**config.mk**
```make
export PLATFORM = ihp-sg13g2
export DESIGN_NAME = capi_primem_rdstrm
export DESIGN_NICKNAME = d
export VERILOG_FILES = /design/src/rtl/capi_primem_rdstrm.sv
export SDC_FILE = /design/constraint.sdc
export NUM_CORES = 1
export LEC_CHECK = 0
export ABC_AREA = 1
export BUFFER_PORTS_ARGS = -buffer_cell sg13g2_buf_2
export CAP_MARGIN = 20
export CORE_MARGIN = 20
export CORE_UTILIZATION = 32
export CTS_CLUSTER_SIZE = 6
export DETAILED_ROUTE_END_ITERATION = 8
export PLACE_DENSITY = 0.71
export SLEW_MARGIN = 0
export SYNTH_ARGS = -nofsm -noshare
export SYNTH_HDL_FRONTEND = slang
export SYNTH_SLANG_ARGS = --single-unit
```
**constraint.sdc**
```tcl
create_clock -name clk -period 1.1 [get_ports clk]
set_clock_uncertainty 0.1 [all_clocks]
set_input_delay 0.22 -clock clk [delete_from_list [all_inputs] [get_ports clk]]
set_output_delay 0.22 -clock clk [all_outputs]
set_load 0.05 [all_outputs]
```
**src/rtl/capi_primem_rdstrm.sv**
```systemverilog
`timescale 1ns/1ps
// capi_primem_rdstrm
//
// Purpose: streaming read engine that sits on the low-priority read port of
// the priority dual-read memory. A {start address, count, tag} command is
// turned into `count` sequential reads. The in-order returns are collected
// into one registered output stage that carries the tag and a last flag.
// At most max_outst reads are in flight at once. A read counts as in flight
// from its issue until its data is delivered on o_*. This limit keeps the
// memory's low-priority return path from backing up.
//
// Optional feature: define CAPI_PRIMEM_RDSTRM_PERF_EN to build the two
// saturating performance counters. Without the macro both perf outputs are
// tied to zero and no counter flops exist.
//
// Ports:
//   clk, reset                  clock, asynchronous active-low reset
//   cmd_v/cmd_r                 command handshake
//   cmd_addr/cmd_cnt/cmd_tag    command fields (cnt 0 = 2**cnt_width reads)
//   o_rd_v/o_rd_r               read request handshake to the memory
//   o_rd_a/o_rd_aux             read address and {tag, last}
//   i_rd_v/i_rd_r               read return handshake from the memory
//   i_rd_d/i_rd_aux             return data and {tag, last}
//   o_v/o_r                     output beat handshake
//   o_d/o_tag/o_last            output beat payload
//   o_idle                      no command active and nothing in flight
//   o_perf_busy/o_perf_stl      busy-cycle and output-stall counters
//
// Handshakes: a transfer happens on a rising clk edge where valid and ready
// are both 1. A source holds valid and its payload stable until the transfer
// happens. Ready may change freely.

module capi_primem_rdstrm #(
   parameter int width      = 32,
   parameter int addr_width = 8,
   parameter int cnt_width  = 8,
   parameter int tag_width  = 4,
   parameter int max_outst  = 4
) (
   input  logic                   clk,
   input  logic                   reset,
   input  logic                   cmd_v,
   output logic                   cmd_r,
   input  logic [addr_width-1:0]  cmd_addr,
   input  logic [cnt_width-1:0]   cmd_cnt,
   input  logic [tag_width-1:0]   cmd_tag,
   output logic                   o_rd_v,
   input  logic                   o_rd_r,
   output logic [addr_width-1:0]  o_rd_a,
   output logic [tag_width:0]     o_rd_aux,
   input  logic                   i_rd_v,
   output logic                   i_rd_r,
   input  logic [width-1:0]       i_rd_d,
   input  logic [tag_width:0]     i_rd_aux,
   output logic                   o_v,
   input  logic                   o_r,
   output logic [width-1:0]       o_d,
   output logic [tag_width-1:0]   o_tag,
   output logic                   o_last,
   output logic                   o_idle,
   output logic [31:0]            o_perf_busy,
   output logic [31:0]            o_perf_stl
);

   localparam logic ST_IDLE  = 1'b0;
   localparam logic ST_ISSUE = 1'b1;

   localparam logic [3:0] OUTST_MAX = 4'(max_outst);

   logic                  state_q, state_d;
   logic [addr_width-1:0] addr_q, addr_d;
   logic [cnt_width-1:0]  rem_q, rem_d;
   logic [tag_width-1:0]  tag_q, tag_d;
   logic [3:0]            outst_q, outst_d;
   // Comes up one clock after reset release. It holds cmd_r, i_rd_r and
   // o_idle low until then.
   logic                  alive_q, alive_d;
   logic                  o_v_q, o_v_d;
   logic [width-1:0]      o_d_q, o_d_d;
   logic [tag_width-1:0]  o_tag_q, o_tag_d;
   logic                  o_last_q, o_last_d;

   logic cmd_fire, rd_fire, ret_fire, out_fire, rd_last;

   // A remaining count of 0 after latching means 2**cnt_width reads.
   // Decrementing through the wrap gives the right total.
   assign rd_last  = (rem_q == cnt_width'(1));

   assign cmd_r    = alive_q & (state_q == ST_IDLE);
   assign o_rd_v   = (state_q == ST_ISSUE) & (outst_q < OUTST_MAX);
   assign o_rd_a   = addr_q;
   assign o_rd_aux = {tag_q, rd_last};
   assign i_rd_r   = alive_q & (~o_v_q | o_r);
   assign o_v      = o_v_q;
   assign o_d      = o_d_q;
   assign o_tag    = o_tag_q;
   assign o_last   = o_last_q;
   assign o_idle   = alive_q & (state_q == ST_IDLE) & (outst_q == 4'd0);

   assign cmd_fire = cmd_v & cmd_r;
   assign rd_fire  = o_rd_v & o_rd_r;
   assign ret_fire = i_rd_v & i_rd_r;
   assign out_fire = o_v_q & o_r;

   always_comb begin
      state_d = state_q;
      addr_d  = addr_q;
      rem_d   = rem_q;
      tag_d   = tag_q;
      alive_d = 1'b1;
      case (state_q)
         ST_IDLE: begin
            if (cmd_fire) begin
               state_d = ST_ISSUE;
               addr_d  = cmd_addr;
               rem_d   = cmd_cnt;
               tag_d   = cmd_tag;
            end
         end
         default: begin
            if (rd_fire) begin
               addr_d = addr_q + addr_width'(1);
               rem_d  = rem_q - cnt_width'(1);
               // Returns come back in order, so the next command may start
               // while earlier data is still in flight.
               if (rd_last) state_d = ST_IDLE;
            end
         end
      endcase
   end

   always_comb begin
      outst_d = outst_q;
      case ({rd_fire, out_fire})
         2'b10:   outst_d = outst_q + 4'd1;
         2'b01:   outst_d = outst_q - 4'd1;
         default: outst_d = outst_q;
      endcase
   end

   always_comb begin
      o_v_d    = o_v_q;
      o_d_d    = o_d_q;
      o_tag_d  = o_tag_q;
      o_last_d = o_last_q;
      if (ret_fire) begin
         o_v_d    = 1'b1;
         o_d_d    = i_rd_d;
         o_tag_d  = i_rd_aux[tag_width:1];
         o_last_d = i_rd_aux[0];
      end else if (out_fire) begin
         o_v_d = 1'b0;
      end
   end

   always_ff @(posedge clk or negedge reset) begin
      if (!reset) begin
         state_q  <= ST_IDLE;
         addr_q   <= '0;
         rem_q    <= '0;
         tag_q    <= '0;
         outst_q  <= '0;
         alive_q  <= 1'b0;
         o_v_q    <= 1'b0;
         o_d_q    <= '0;
         o_tag_q  <= '0;
         o_last_q <= 1'b0;
      end else begin
         state_q  <= state_d;
         addr_q   <= addr_d;
         rem_q    <= rem_d;
         tag_q    <= tag_d;
         outst_q  <= outst_d;
         alive_q  <= alive_d;
         o_v_q    <= o_v_d;
         o_d_q    <= o_d_d;
         o_tag_q  <= o_tag_d;
         o_last_q <= o_last_d;
      end
   end

`ifdef CAPI_PRIMEM_RDSTRM_PERF_EN
   logic [31:0] perf_busy_q, perf_busy_d;
   logic [31:0] perf_stl_q, perf_stl_d;

   // Both counters stick at all-ones instead of wrapping.
   always_comb begin
      perf_busy_d = perf_busy_q;
      perf_stl_d  = perf_stl_q;
      if (!o_idle && (perf_busy_q != 32'hFFFF_FFFF))
         perf_busy_d = perf_busy_q + 32'd1;
      if (o_v_q && !o_r && (perf_stl_q != 32'hFFFF_FFFF))
         perf_stl_d = perf_stl_q + 32'd1;
   end

   always_ff @(posedge clk or negedge reset) begin
      if (!reset) begin
         perf_busy_q <= '0;
         perf_stl_q  <= '0;
      end else begin
         perf_busy_q <= perf_busy_d;
         perf_stl_q  <= perf_stl_d;
      end
   end

   assign o_perf_busy = perf_busy_q;
   assign o_perf_stl  = perf_stl_q;
`else
   assign o_perf_busy = 32'd0;
   assign o_perf_stl  = 32'd0;
`endif

endmodule

```
==> results.md, run 1 <==
* Pre-CTS setup slack at -0.0754 ns
* Max_slew headroom at 92.5%
* Tap cells at 0
* First-pass GRT wire length at 22700 um
* Final WS setup at -0.227 ns
* H-tree depth at 4
* Post-Route WL at 15300 um
* Final period util at 121%
* Worst EP required at 0.78 ns
* Number of fill cells at 919
* Metal3 Resource Use GR at 9.49%
* Area Overhead vs Synth at 58.3%
* GRT Metal2 Usage at 19.0%
* Pwr Total at 0.00952 W
* Finish-stage setup viols at 10
* Cell area after layout at 8970 sq um
* RSZ-0062 raised after global routing: true
* Via density at 4.74
* Synth Area per Inst at 17.5 sq um
* Layout Utilization at 52.7%
* Crit end category: primary output
* CTS root buf: buf_4
* Antenna Nets Post-Route at 0
* GRT overflow at 0
* Fraction of final layout cells sized beyond drive strength 1 at 35.8%
* R2R setup slack at -0.06 ns
* Hpwl dp at 11700 um
* Drt drc at 0
* WS Path Type: register to primary output
* Ports at 182
* Via count at 2785
* Vias in the first global route at 2995
* Slew of the pin with the lowest slew margin at 0.187 ns
* Critical path launch point type: register
* GR Util Metal4 at 0%
* CP Data Arrival Time at 1.01 ns
* Largest net degree at the start of global routing at 17
* Drt pass-1 iters at 4
* Core area at 17000 sq um
* Commonest non-fill, non-tap cell in the layout: buf_2
* CTS tree: done
* Die Ht at 173 um
* Cts bufs inserted at 17
* Most frequent cells in the layout: 122 x buf_2, 64 x tielo, 63 x buf_1
* Antenna cells at 0
* Initial antenna violation count at 0
* Slew Limit Fails at 0
* Final hold viol count at 0
* Chip width at 173 um
* Iter 0 DRT Violations at 107
* GPL Wtd Cong at 0.576
* Most Used Layer, Global Route: Metal2
* Fmax at 753 MHz
* Failing checks: max-fanout violations, negative setup slack
* Sequential area share after synthesis at 55.4%
* Mapped Area at 5660 sq um
* #FFs+latches synth at 64
* Worst-path clk slew at 0.03 ns
* Overall routing resource usage at 6.83%
* Leak at 585 nW
* NumNets Final at 637
* Max-cap violations at 0
* Routed len/inst at 26.1 um
* Hold crit path type: input pin to register
* Final min period at 1.33 ns
* CTS max path bufs at 2
* Max IR drop VDD at 0.0229 V
* Syn Inst Count at 323
* CP Max Fanout at 3
* Number of clock sinks at 64
* Synth cell types at 27
* Status: finished with violations
* Skew-Pair Late Insertion Delay at 0.33 ns
* Std-Cell Rows at 34
* Placed Instance Area at 7240 sq um
* Worst Hold Slack at 0.0119 ns
* Max-fanout violation count at 1
* Ys Warns at 1
* Effective utilization at floorplan at 33.3%
* Die area at 29900 sq um
* PwrDens at 1060 nW/um^2
* Port Buffers at 117
registers in the layout (all words and copies together) (netlist names):
signal,flops
alive_q,1
o_d,32
outst_q,4
o_last,1
o_tag,4
o_v,1
tag_q,4
o_rd_a,8
rem_q,8
state_q,1
power by group:
group | switching (W) | total [W] | internal (W)
clock network | 0.000710 | 0.00196 | 0.00125
registers | 0.000297 | 0.00433 | 0.00404
logic | 0.00196 | 0.00323 | 0.00127
logic make-up after synthesis:
group / Yosys count / synth area share [%]
compound gates: 43 / 7.20
xor+xnor: 4 / 1.03
buf+inv: 97 / 12.1
flops: 64 / 55.4
mux: 42 / 13.5
other cells: 2 / 0.256
simple gates: 71 / 10.6
worst max-delay path, stage by stage (launching register included):
cell,delay [ns]
dfrbpq_2,0.19
nor2_2,0.07
nand3_1,0.12
nor4_2,0.16
buf_8,0.14
final cells by class:
class                   count  area (sq um)  share of cell area, %
repair buffers            242          2750                   30.6
flip-flops and latches     64          3150                   35.1
tie cells                  65           472                   5.26
clock buffers              32           501                   5.58
multi-input cells         160          1940                   21.6
inverters                  24           154                   1.72
cells in the mapped netlist:
| cell | instances | area share, % |
|---|---|---|
| nor2b_1 | 6 | 0.96 |
| buf_2 | 4 | 0.64 |
| a21o_1 | 1 | 0.22 |
| nand2b_1 | 4 | 0.64 |
| nor2b_2 | 2 | 0.45 |
| a21oi_2 | 1 | 0.26 |
| buf_1 | 68 | 8.7 |
| tielo | 1 | 0.13 |
| tiehi | 1 | 0.13 |
| nand3_1 | 6 | 0.96 |
| nor2_2 | 1 | 0.19 |
| dfrbpq_1 | 64 | 55 |
| mux2_1 | 42 | 13 |
| o21ai_1 | 18 | 2.9 |
| nand2_2 | 5 | 0.96 |
| and3_1 | 1 | 0.22 |
| nor3_2 | 1 | 0.29 |
| xnor2_1 | 4 | 1.0 |
| a22oi_1 | 5 | 0.96 |
| inv_1 | 23 | 2.2 |
| a21oi_1 | 18 | 2.9 |
| nor4_1 | 1 | 0.19 |
| nor2_1 | 19 | 2.4 |
| nand2_1 | 22 | 2.8 |
| nor3_1 | 3 | 0.48 |
| buf_8 | 1 | 0.42 |
| inv_2 | 1 | 0.13 |
final timing paths:
kind                             startpoint          end  depth (start not counted)
min in group asynchronous             reset       o_d[6]                          1
worst max register to register   outst_q[2]   outst_q[3]                         10
worst max-delay path               rem_q[1]  o_rd_aux[0]                          4
max in group asynchronous             reset      o_d[12]                          3
worst min register to register     o_tag[1]     o_tag[1]                          1
worst min-delay path            cmd_addr[2]    o_rd_a[2]                          3
repair_timing:
item,CTS,global route
hold buffers,45,2
resized for setup,24,21
setup buffers,9,19
setup endpoints to repair,7,39
hold endpoints to repair,45,2
pin swaps,8,14
routing by layer:
layer,vias up,routed length [um]
Metal1,1498,-
Metal2,1248,9130
Metal3,39,5970
Metal4,0,244
Metal5,-,0
stage by stage:
step | TNS (ns) | cells
final | -0.486 | 587
after global routing | -1.88 | 587
after CTS | -0.586 | 567
after detailed placement | -0.177 | 483
after global placement | -0.0398 | 483
after floorplan | -0.970 | 386
(Power assumes the default switching activity.)
==> run 2, diff against run 1 <==
--- a/config.mk
+++ b/config.mk
@@ -9,10 +9,11 @@
 export BUFFER_PORTS_ARGS = -buffer_cell sg13g2_buf_2
 export CAP_MARGIN = 20
 export CORE_MARGIN = 20
-export CORE_UTILIZATION = 32
+export CORE_UTILIZATION = 42
 export CTS_CLUSTER_SIZE = 6
 export DETAILED_ROUTE_END_ITERATION = 8
-export PLACE_DENSITY = 0.71
+export MAX_ROUTING_LAYER = Metal4
+export PLACE_DENSITY = 0.88
 export SLEW_MARGIN = 0
 export SYNTH_ARGS = -nofsm -noshare
 export SYNTH_HDL_FRONTEND = slang
==> run 2 against run 1 <==
The flow still finishes with violations (max-fanout violations, negative setup slack). Sequential power rose by 0.9%. Fmax rose by 0.52%. Utilization rose by 16 points. Count of clock-buffer cells in the layout did not move. Total power rose by 1.5%. First-iteration DRC count rose by 62%. Routed wire length rose by 10%. Worst setup slack improved by 0.0068 ns. Sequential share of layout area fell by 0.13 points. Largest cell class unchanged. Largest power group unchanged.
==> results.md, run 2 (synthesized netlist as in run 1, its figures left out) <==
* Status: finished with violations
* Failing checks: max-fanout violations, negative setup slack
* CTS tree: done
* Largest net degree at the start of global routing at 17
* Tap cells at 0
* Ports at 182
* NumNets Final at 624
* Commonest non-fill, non-tap cell in the layout: buf_2
* Vias in the first global route at 3086
* Die area at 24400 sq um
* Switching pwr at 0.00310 W
* Max-fanout violation count at 1
* First-pass GRT wire length at 23600 um
* Overall routing resource usage at 12.6%
* Cts bufs inserted at 17
* Worst Path Buf+Inv at 2
* Slew Limit Fails at 0
* Hpwl dp at 11400 um
* H-tree depth at 4
* Post-Route WL at 16900 um
* Max IR drop VDD at 0.0182 V
* Worst path max stage delay at 0.20 ns
* Crit end category: primary output
* Final WS setup at -0.221 ns
* Slowest-stage cell, CP: dfrbpq_1
* Pwr Total at 0.00966 W
* Std-Cell Rows at 30
* Port Buffers at 117
* Iter 0 DRT Violations at 173
* Max-cap violations at 0
* Drt pass-1 iters at 4
* Chip width at 156 um
* Final hold viol count at 0
* CTS max path bufs at 2
* Routed len/inst at 29.4 um
* Worst EP required at 0.78 ns
* Number of clock sinks at 64
* Fmax at 757 MHz
* PwrDens at 1070 nW/um^2
* Hold crit path type: input pin to async pin
* Reg2Reg Depth at 11
* Final min period at 1.32 ns
* Final period util at 120%
* Clk network pwr share at 20.3%
* CP Max Fanout at 3
* Worst-path clk slew at 0.03 ns
* Antenna cells at 0
* CP top delay family: simple AND/OR/NAND/NOR gates
* Initial antenna violation count at 0
* Sw frac at 32.0%
* Via count at 2983
* Skew-Pair Late Insertion Delay at 0.33 ns
* Largest register FFs at 32
* CTS root buf: buf_4
* RSZ-0062 raised after global routing: true
* Critical path launch point type: register
* Reg2reg end: o_rd_a[6]
* Crit-path cells: inv_1 > nand2_2 > nor4_2 > buf_8
* Via density at 5.20
* GRT overflow at 0
* R2R setup slack at -0.12 ns
* Drt drc at 0
* Finish-stage setup viols at 59
* Reg power frac at 45.2%
* Antenna Nets Post-Route at 0
* RR Startpoint: alive_q
* Effective utilization at floorplan at 43.2%
* Core area at 13100 sq um
* WS Path Type: register to primary output
* Die Ht at 156 um
* Area Overhead vs Synth at 59.1%
* Internal power at 0.00657 W
* Comb pwr share at 34.5%
* Most frequent cells in the layout: 126 x buf_2, 64 x tielo, 53 x dfrbpq_1
* Slew of the pin with the lowest slew margin at 0.235 ns
* CP Data Arrival Time at 1.00 ns
* Worst Hold Slack at 0.0189 ns
* Max_slew headroom at 90.6%
* Fraction of final layout cells sized beyond drive strength 1 at 39.4%
* Leak at 346 nW
* GPL Wtd Cong at 0.749
==> run 2: repair_timing <==
action,in CTS,in global routing
resized for setup,33,32
hold buffers,44,3
setup buffers,14,14
pin swaps,10,12
endpoints found under the hold margin,44,3
setup endpoints to repair,11,57
==> run 2: worst max-delay path by stage <==
stage | from | to | cells past startpoint
5_1_grt | rem_q[5] | o_rd_aux[0] | 4
4_1_cts | rem_q[1] | o_rd_aux[0] | 4
3_3_place_gp | o_r | outst_q[3] | 11
6_report | rem_q[5] | o_rd_aux[0] | 4
2_1_floorplan | alive_q | rem_q[7] | 7
3_5_place_dp | o_r | outst_q[3] | 11
==> run 2: through the flow <==
step	worst slack, ns	cells	area [sq um]	setup TNS, ns	utilization, %
4_1_cts	-0.250	558	8620	-0.950	65.7
5_1_grt	-0.311	574	9010	-5.09	68.7
3_3_place_gp	-0.0284	468	7120	-0.0443	54.3
2_1_floorplan	-0.0719	386	6290	-0.970	-
6_report	-0.221	574	9010	-2.72	68.7
3_5_place_dp	-0.106	468	7120	-0.318	54.3
==> run 2: layer usage <==
metal / wire length, um / GRT usage [%] / up-vias
Metal2: 9970 / 26.2 / 1394
Metal1: - / - / 1471
Metal5: 0 / - / -
Metal4: 898 / 0.381 / 0
Metal3: 6010 / 11.6 / 118
==> run 2: worst register-to-register path, delay by kind of cell, from the launching register on <==
family | cells | stage delay, ns
and+or+nand+nor | 3 | 0.22
DFF | 1 | 0.18
AOI/OAI and AO/OA | 2 | 0.13
buffers and inverters | 6 | 0.44
==> run 2: final cells by class <==
type	count	area (sq um)
fill	581	4110
sequential	64	3160
multi-input combinational	160	1980
inverter	24	154
clock buffer	32	501
timing repair buffer	229	2750
tie	65	472
==> run 2: power by group through the flow <==
stage               clock network (W)  logic (W)  registers (W)
finish                        0.00196    0.00334        0.00437
global placement                    0    0.00269        0.00430
detailed placement                  0    0.00278        0.00433
CTS                           0.00196    0.00307        0.00433
floorplan                           0    0.00127        0.00502
global route                  0.00208    0.00354        0.00442
==> run 3, diff against run 2 <==
--- a/config.mk
+++ b/config.mk
@@ -5,15 +5,14 @@
 export SDC_FILE = /design/constraint.sdc
 export NUM_CORES = 1
 export LEC_CHECK = 0
-export ABC_AREA = 1
 export BUFFER_PORTS_ARGS = -buffer_cell sg13g2_buf_2
 export CAP_MARGIN = 20
 export CORE_MARGIN = 20
-export CORE_UTILIZATION = 42
+export CORE_UTILIZATION = 43
 export CTS_CLUSTER_SIZE = 6
 export DETAILED_ROUTE_END_ITERATION = 8
 export MAX_ROUTING_LAYER = Metal4
-export PLACE_DENSITY = 0.88
+export PLACE_DENSITY = 0.89
 export SLEW_MARGIN = 0
 export SYNTH_ARGS = -nofsm -noshare
 export SYNTH_HDL_FRONTEND = slang
==> run 3 against run 2 <==
The run still ends with max-fanout violations, negative setup slack unresolved. Utilization rose by 1.5 points. Final area rose by 2.6%. Sequential power fell by 8.7%. Sequential share of layout area fell by 0.93 points. Critical endpoint unchanged. Largest power group unchanged. Highest routed layer unchanged.
==> results.md, run 3 <==
* Status: finished with violations
* Failing checks: max-fanout violations, negative setup slack
* Worst EP required at 0.78 ns
* H-tree depth at 4
* CP Max Fanout at 6
* Number of fill cells at 525
* GRT overflow at 0
* Final WS setup at -0.215 ns
* Mapped Area at 5840 sq um
* Antenna cells at 0
* Crit end category: primary output
* CTS root buf: buf_4
* R2R setup slack at -0.20 ns
* Effective utilization at floorplan at 44.4%
* Hold Path Origin: cmd_addr[3]
* CTS max path bufs at 2
* Commonest non-fill, non-tap cell in the layout: buf_2
* Die Ht at 157 um
* Setup total negative slack at -2.59 ns
* Max-cap violations at 0
* Antenna Nets Post-Route at 0
* Clk network pwr share at 22.8%
* Syn Inst Count at 312
* Hold EP: o_rd_a[3]
* Worst Hold Depth at 3
* Synth Area per Inst at 18.7 sq um
* Iter 0 DRT Violations at 309
* Port Buffers at 117
* CP top delay family: simple AND/OR/NAND/NOR gates
* Fraction of final layout cells sized beyond drive strength 1 at 34.7%
* NumNets Final at 626
* Hold crit path type: input pin to register
* #FFs+latches synth at 64
* Via count at 3097
* GR Util Metal4 at 0.228%
* Post-Route WL at 17500 um
* Largest register FFs at 32
* Final min period at 1.32 ns
* CTS tree: done
* Fmax at 760 MHz
* Critical path launch point type: register
* Slew of the pin with the lowest slew margin at 0.221 ns
* Sequential area share after synthesis at 53.7%
* Synth area leaders: dfrbpq_1 54%, mux2_1 14%, buf_1 8.2%
* WS Path Type: register to primary output
* Ports at 182
* CP Data Arrival Time at 1.00 ns
* Slew Limit Fails at 0
* Metal3 Resource Use GR at 11.3%
* Via density at 5.38
* Overall routing resource usage at 12.9%
* Worst Path Buf+Inv at 1
* First-pass GRT wire length at 24500 um
* GRT Metal2 Usage at 27.8%
* Synth top cells by count: 66 x buf_1, 64 x dfrbpq_1, 44 x mux2_1
* Leak at 349 nW
* Chip width at 157 um
* Max-fanout violation count at 1
* Max IR drop VDD at 0.0122 V
* PwrDens at 928 nW/um^2
* Tap cells at 0
* Number of clock sinks at 64
* Most Used Layer, Global Route: Metal2
* Most frequent cells in the layout: 122 x buf_2, 64 x tielo, 61 x buf_1
* Reg2reg end: rem_q[3]
* Comb pwr share at 30.8%
* Core area at 13200 sq um
* Reg2Reg Depth at 8
* Reg power frac at 46.5%
* Initial antenna violation count at 0
* Worst-path clk slew at 0.03 ns
* Worst path max stage delay at 0.21 ns
* Sw frac at 29.4%
* Area Overhead vs Synth at 58.3%
* Top cell type's share of synthesized area at 53.7%
* Routed len/inst at 30.4 um
* Crit-path cells: nor2_1 > nand4_1 > nor2_2 > buf_8
* Ys flop type: dfrbpq_1
* Cts bufs inserted at 17
* Synth cell types at 34
* Worst Hold Slack at 0.0106 ns
* Hpwl dp at 12000 um
* Skew-Pair Late Insertion Delay at 0.33 ns
* Ys Warns at 1
* Std-Cell Rows at 30
* Max_slew headroom at 91.2%
* Finish-stage setup viols at 22
* Slowest-stage cell, CP: dfrbpq_1
* Final hold viol count at 0
* Internal power at 0.00606 W
* Final period util at 120%
* RR Startpoint: alive_q
* Yosys top cell by area: dfrbpq_1
* GPL Wtd Cong at 0.759
* Switching pwr at 0.00252 W
* Drt pass-1 iters at 4
* Vias in the first global route at 3123
* RSZ-0062 raised after global routing: true
* Largest net degree at the start of global routing at 17
* Most frequent cell after synthesis: buf_1
* Drt drc at 0
* Die area at 24500 sq um
## run 3: kinds of logic (layout without fill, tap and decap cells)
logic type / after synthesis / in the layout / synth area share (%)
other cells: 2 / 65 / 0.248
flops: 64 / 64 / 53.7
compound gates: 34 / 34 / 5.89
buf+inv: 81 / 282 / 11.5
xor+xnor: 5 / 5 / 1.24
mux: 44 / 44 / 13.7
simple gates: 82 / 82 / 13.8
## run 3: metal layers
metal   vias to the layer above  routed length (um)  part of all wire [%]
Metal1                     1529                   -                     -
Metal2                     1434               10400                    60
Metal3                      134                6140                    35
Metal4                        0                 938                   5.4
Metal5                        -                   0                     0
## run 3: cell type report
type | instances | area, sq um | share of cell area [%]
repair buffers | 245 | 3020 | 32.6
inverters | 5 | 27.2 | 0.294
flip-flops and latches | 64 | 3150 | 34.1
tie cells | 65 | 472 | 5.10
multi-input cells | 165 | 2080 | 22.5
clock buffers | 32 | 501 | 5.42
## run 3: worst max-delay path by stage
stage	end	depth (start not counted)	start	slack [ns]
final	o_rd_aux[0]	4	rem_q[2]	-0.22
after global routing	o_rd_aux[0]	4	rem_q[5]	-0.31
after CTS	o_rd_aux[0]	4	rem_q[4]	-0.25
after detailed placement	rem_q[1]	7	alive_q	-0.04
after global placement	o_tag[3]	7	o_r	0.002
after floorplan	o_idle	4	state_q	-0.09
## run 3: worst reg2reg max path: stages, from the launching register on
cell	delay, ns
dfrbpq_2	0.20
nor2b_2	0.10
buf_2	0.09
buf_8	0.08
buf_8	0.07
a22oi_1	0.17
buf_1	0.13
o21ai_1	0.09
a221oi_1	0.14
## run 3: what timing repair did
| item | 4_1_cts | 5_1_grt |
|---|---|---|
| setup buffers | 25 | 11 |
| pin swaps | 21 | 16 |
| hold buffers | 45 | 2 |
| gates resized for setup | 33 | 36 |
| endpoints found under the setup margin | 10 | 61 |
| endpoints found under the hold margin | 45 | 3 |
## run 3: through the flow
step | setup WS, ns | utilization (%) | instance area (sq um) | instances | power (W)
final | -0.215 | 70.2 | 9250 | 576 | 0.00858
after global routing | -0.311 | 70.2 | 9250 | 576 | 0.00889
after CTS | -0.246 | 67.3 | 8870 | 569 | 0.00837
after detailed placement | -0.0420 | 55.1 | 7250 | 467 | 0.00612
after global placement | 0.00237 | 55.1 | 7250 | 467 | 0.00604
after floorplan | -0.0876 | - | 6360 | 375 | 0.00546
## run 3: power groups by stage
stage	sequential [W]	combinational (W)	clock, W
after floorplan	0.00450	0.000962	0
after global placement	0.00396	0.00208	0
after detailed placement	0.00398	0.00214	0
after CTS	0.00397	0.00243	0.00197
after global routing	0.00403	0.00278	0.00208
final	0.00399	0.00264	0.00195
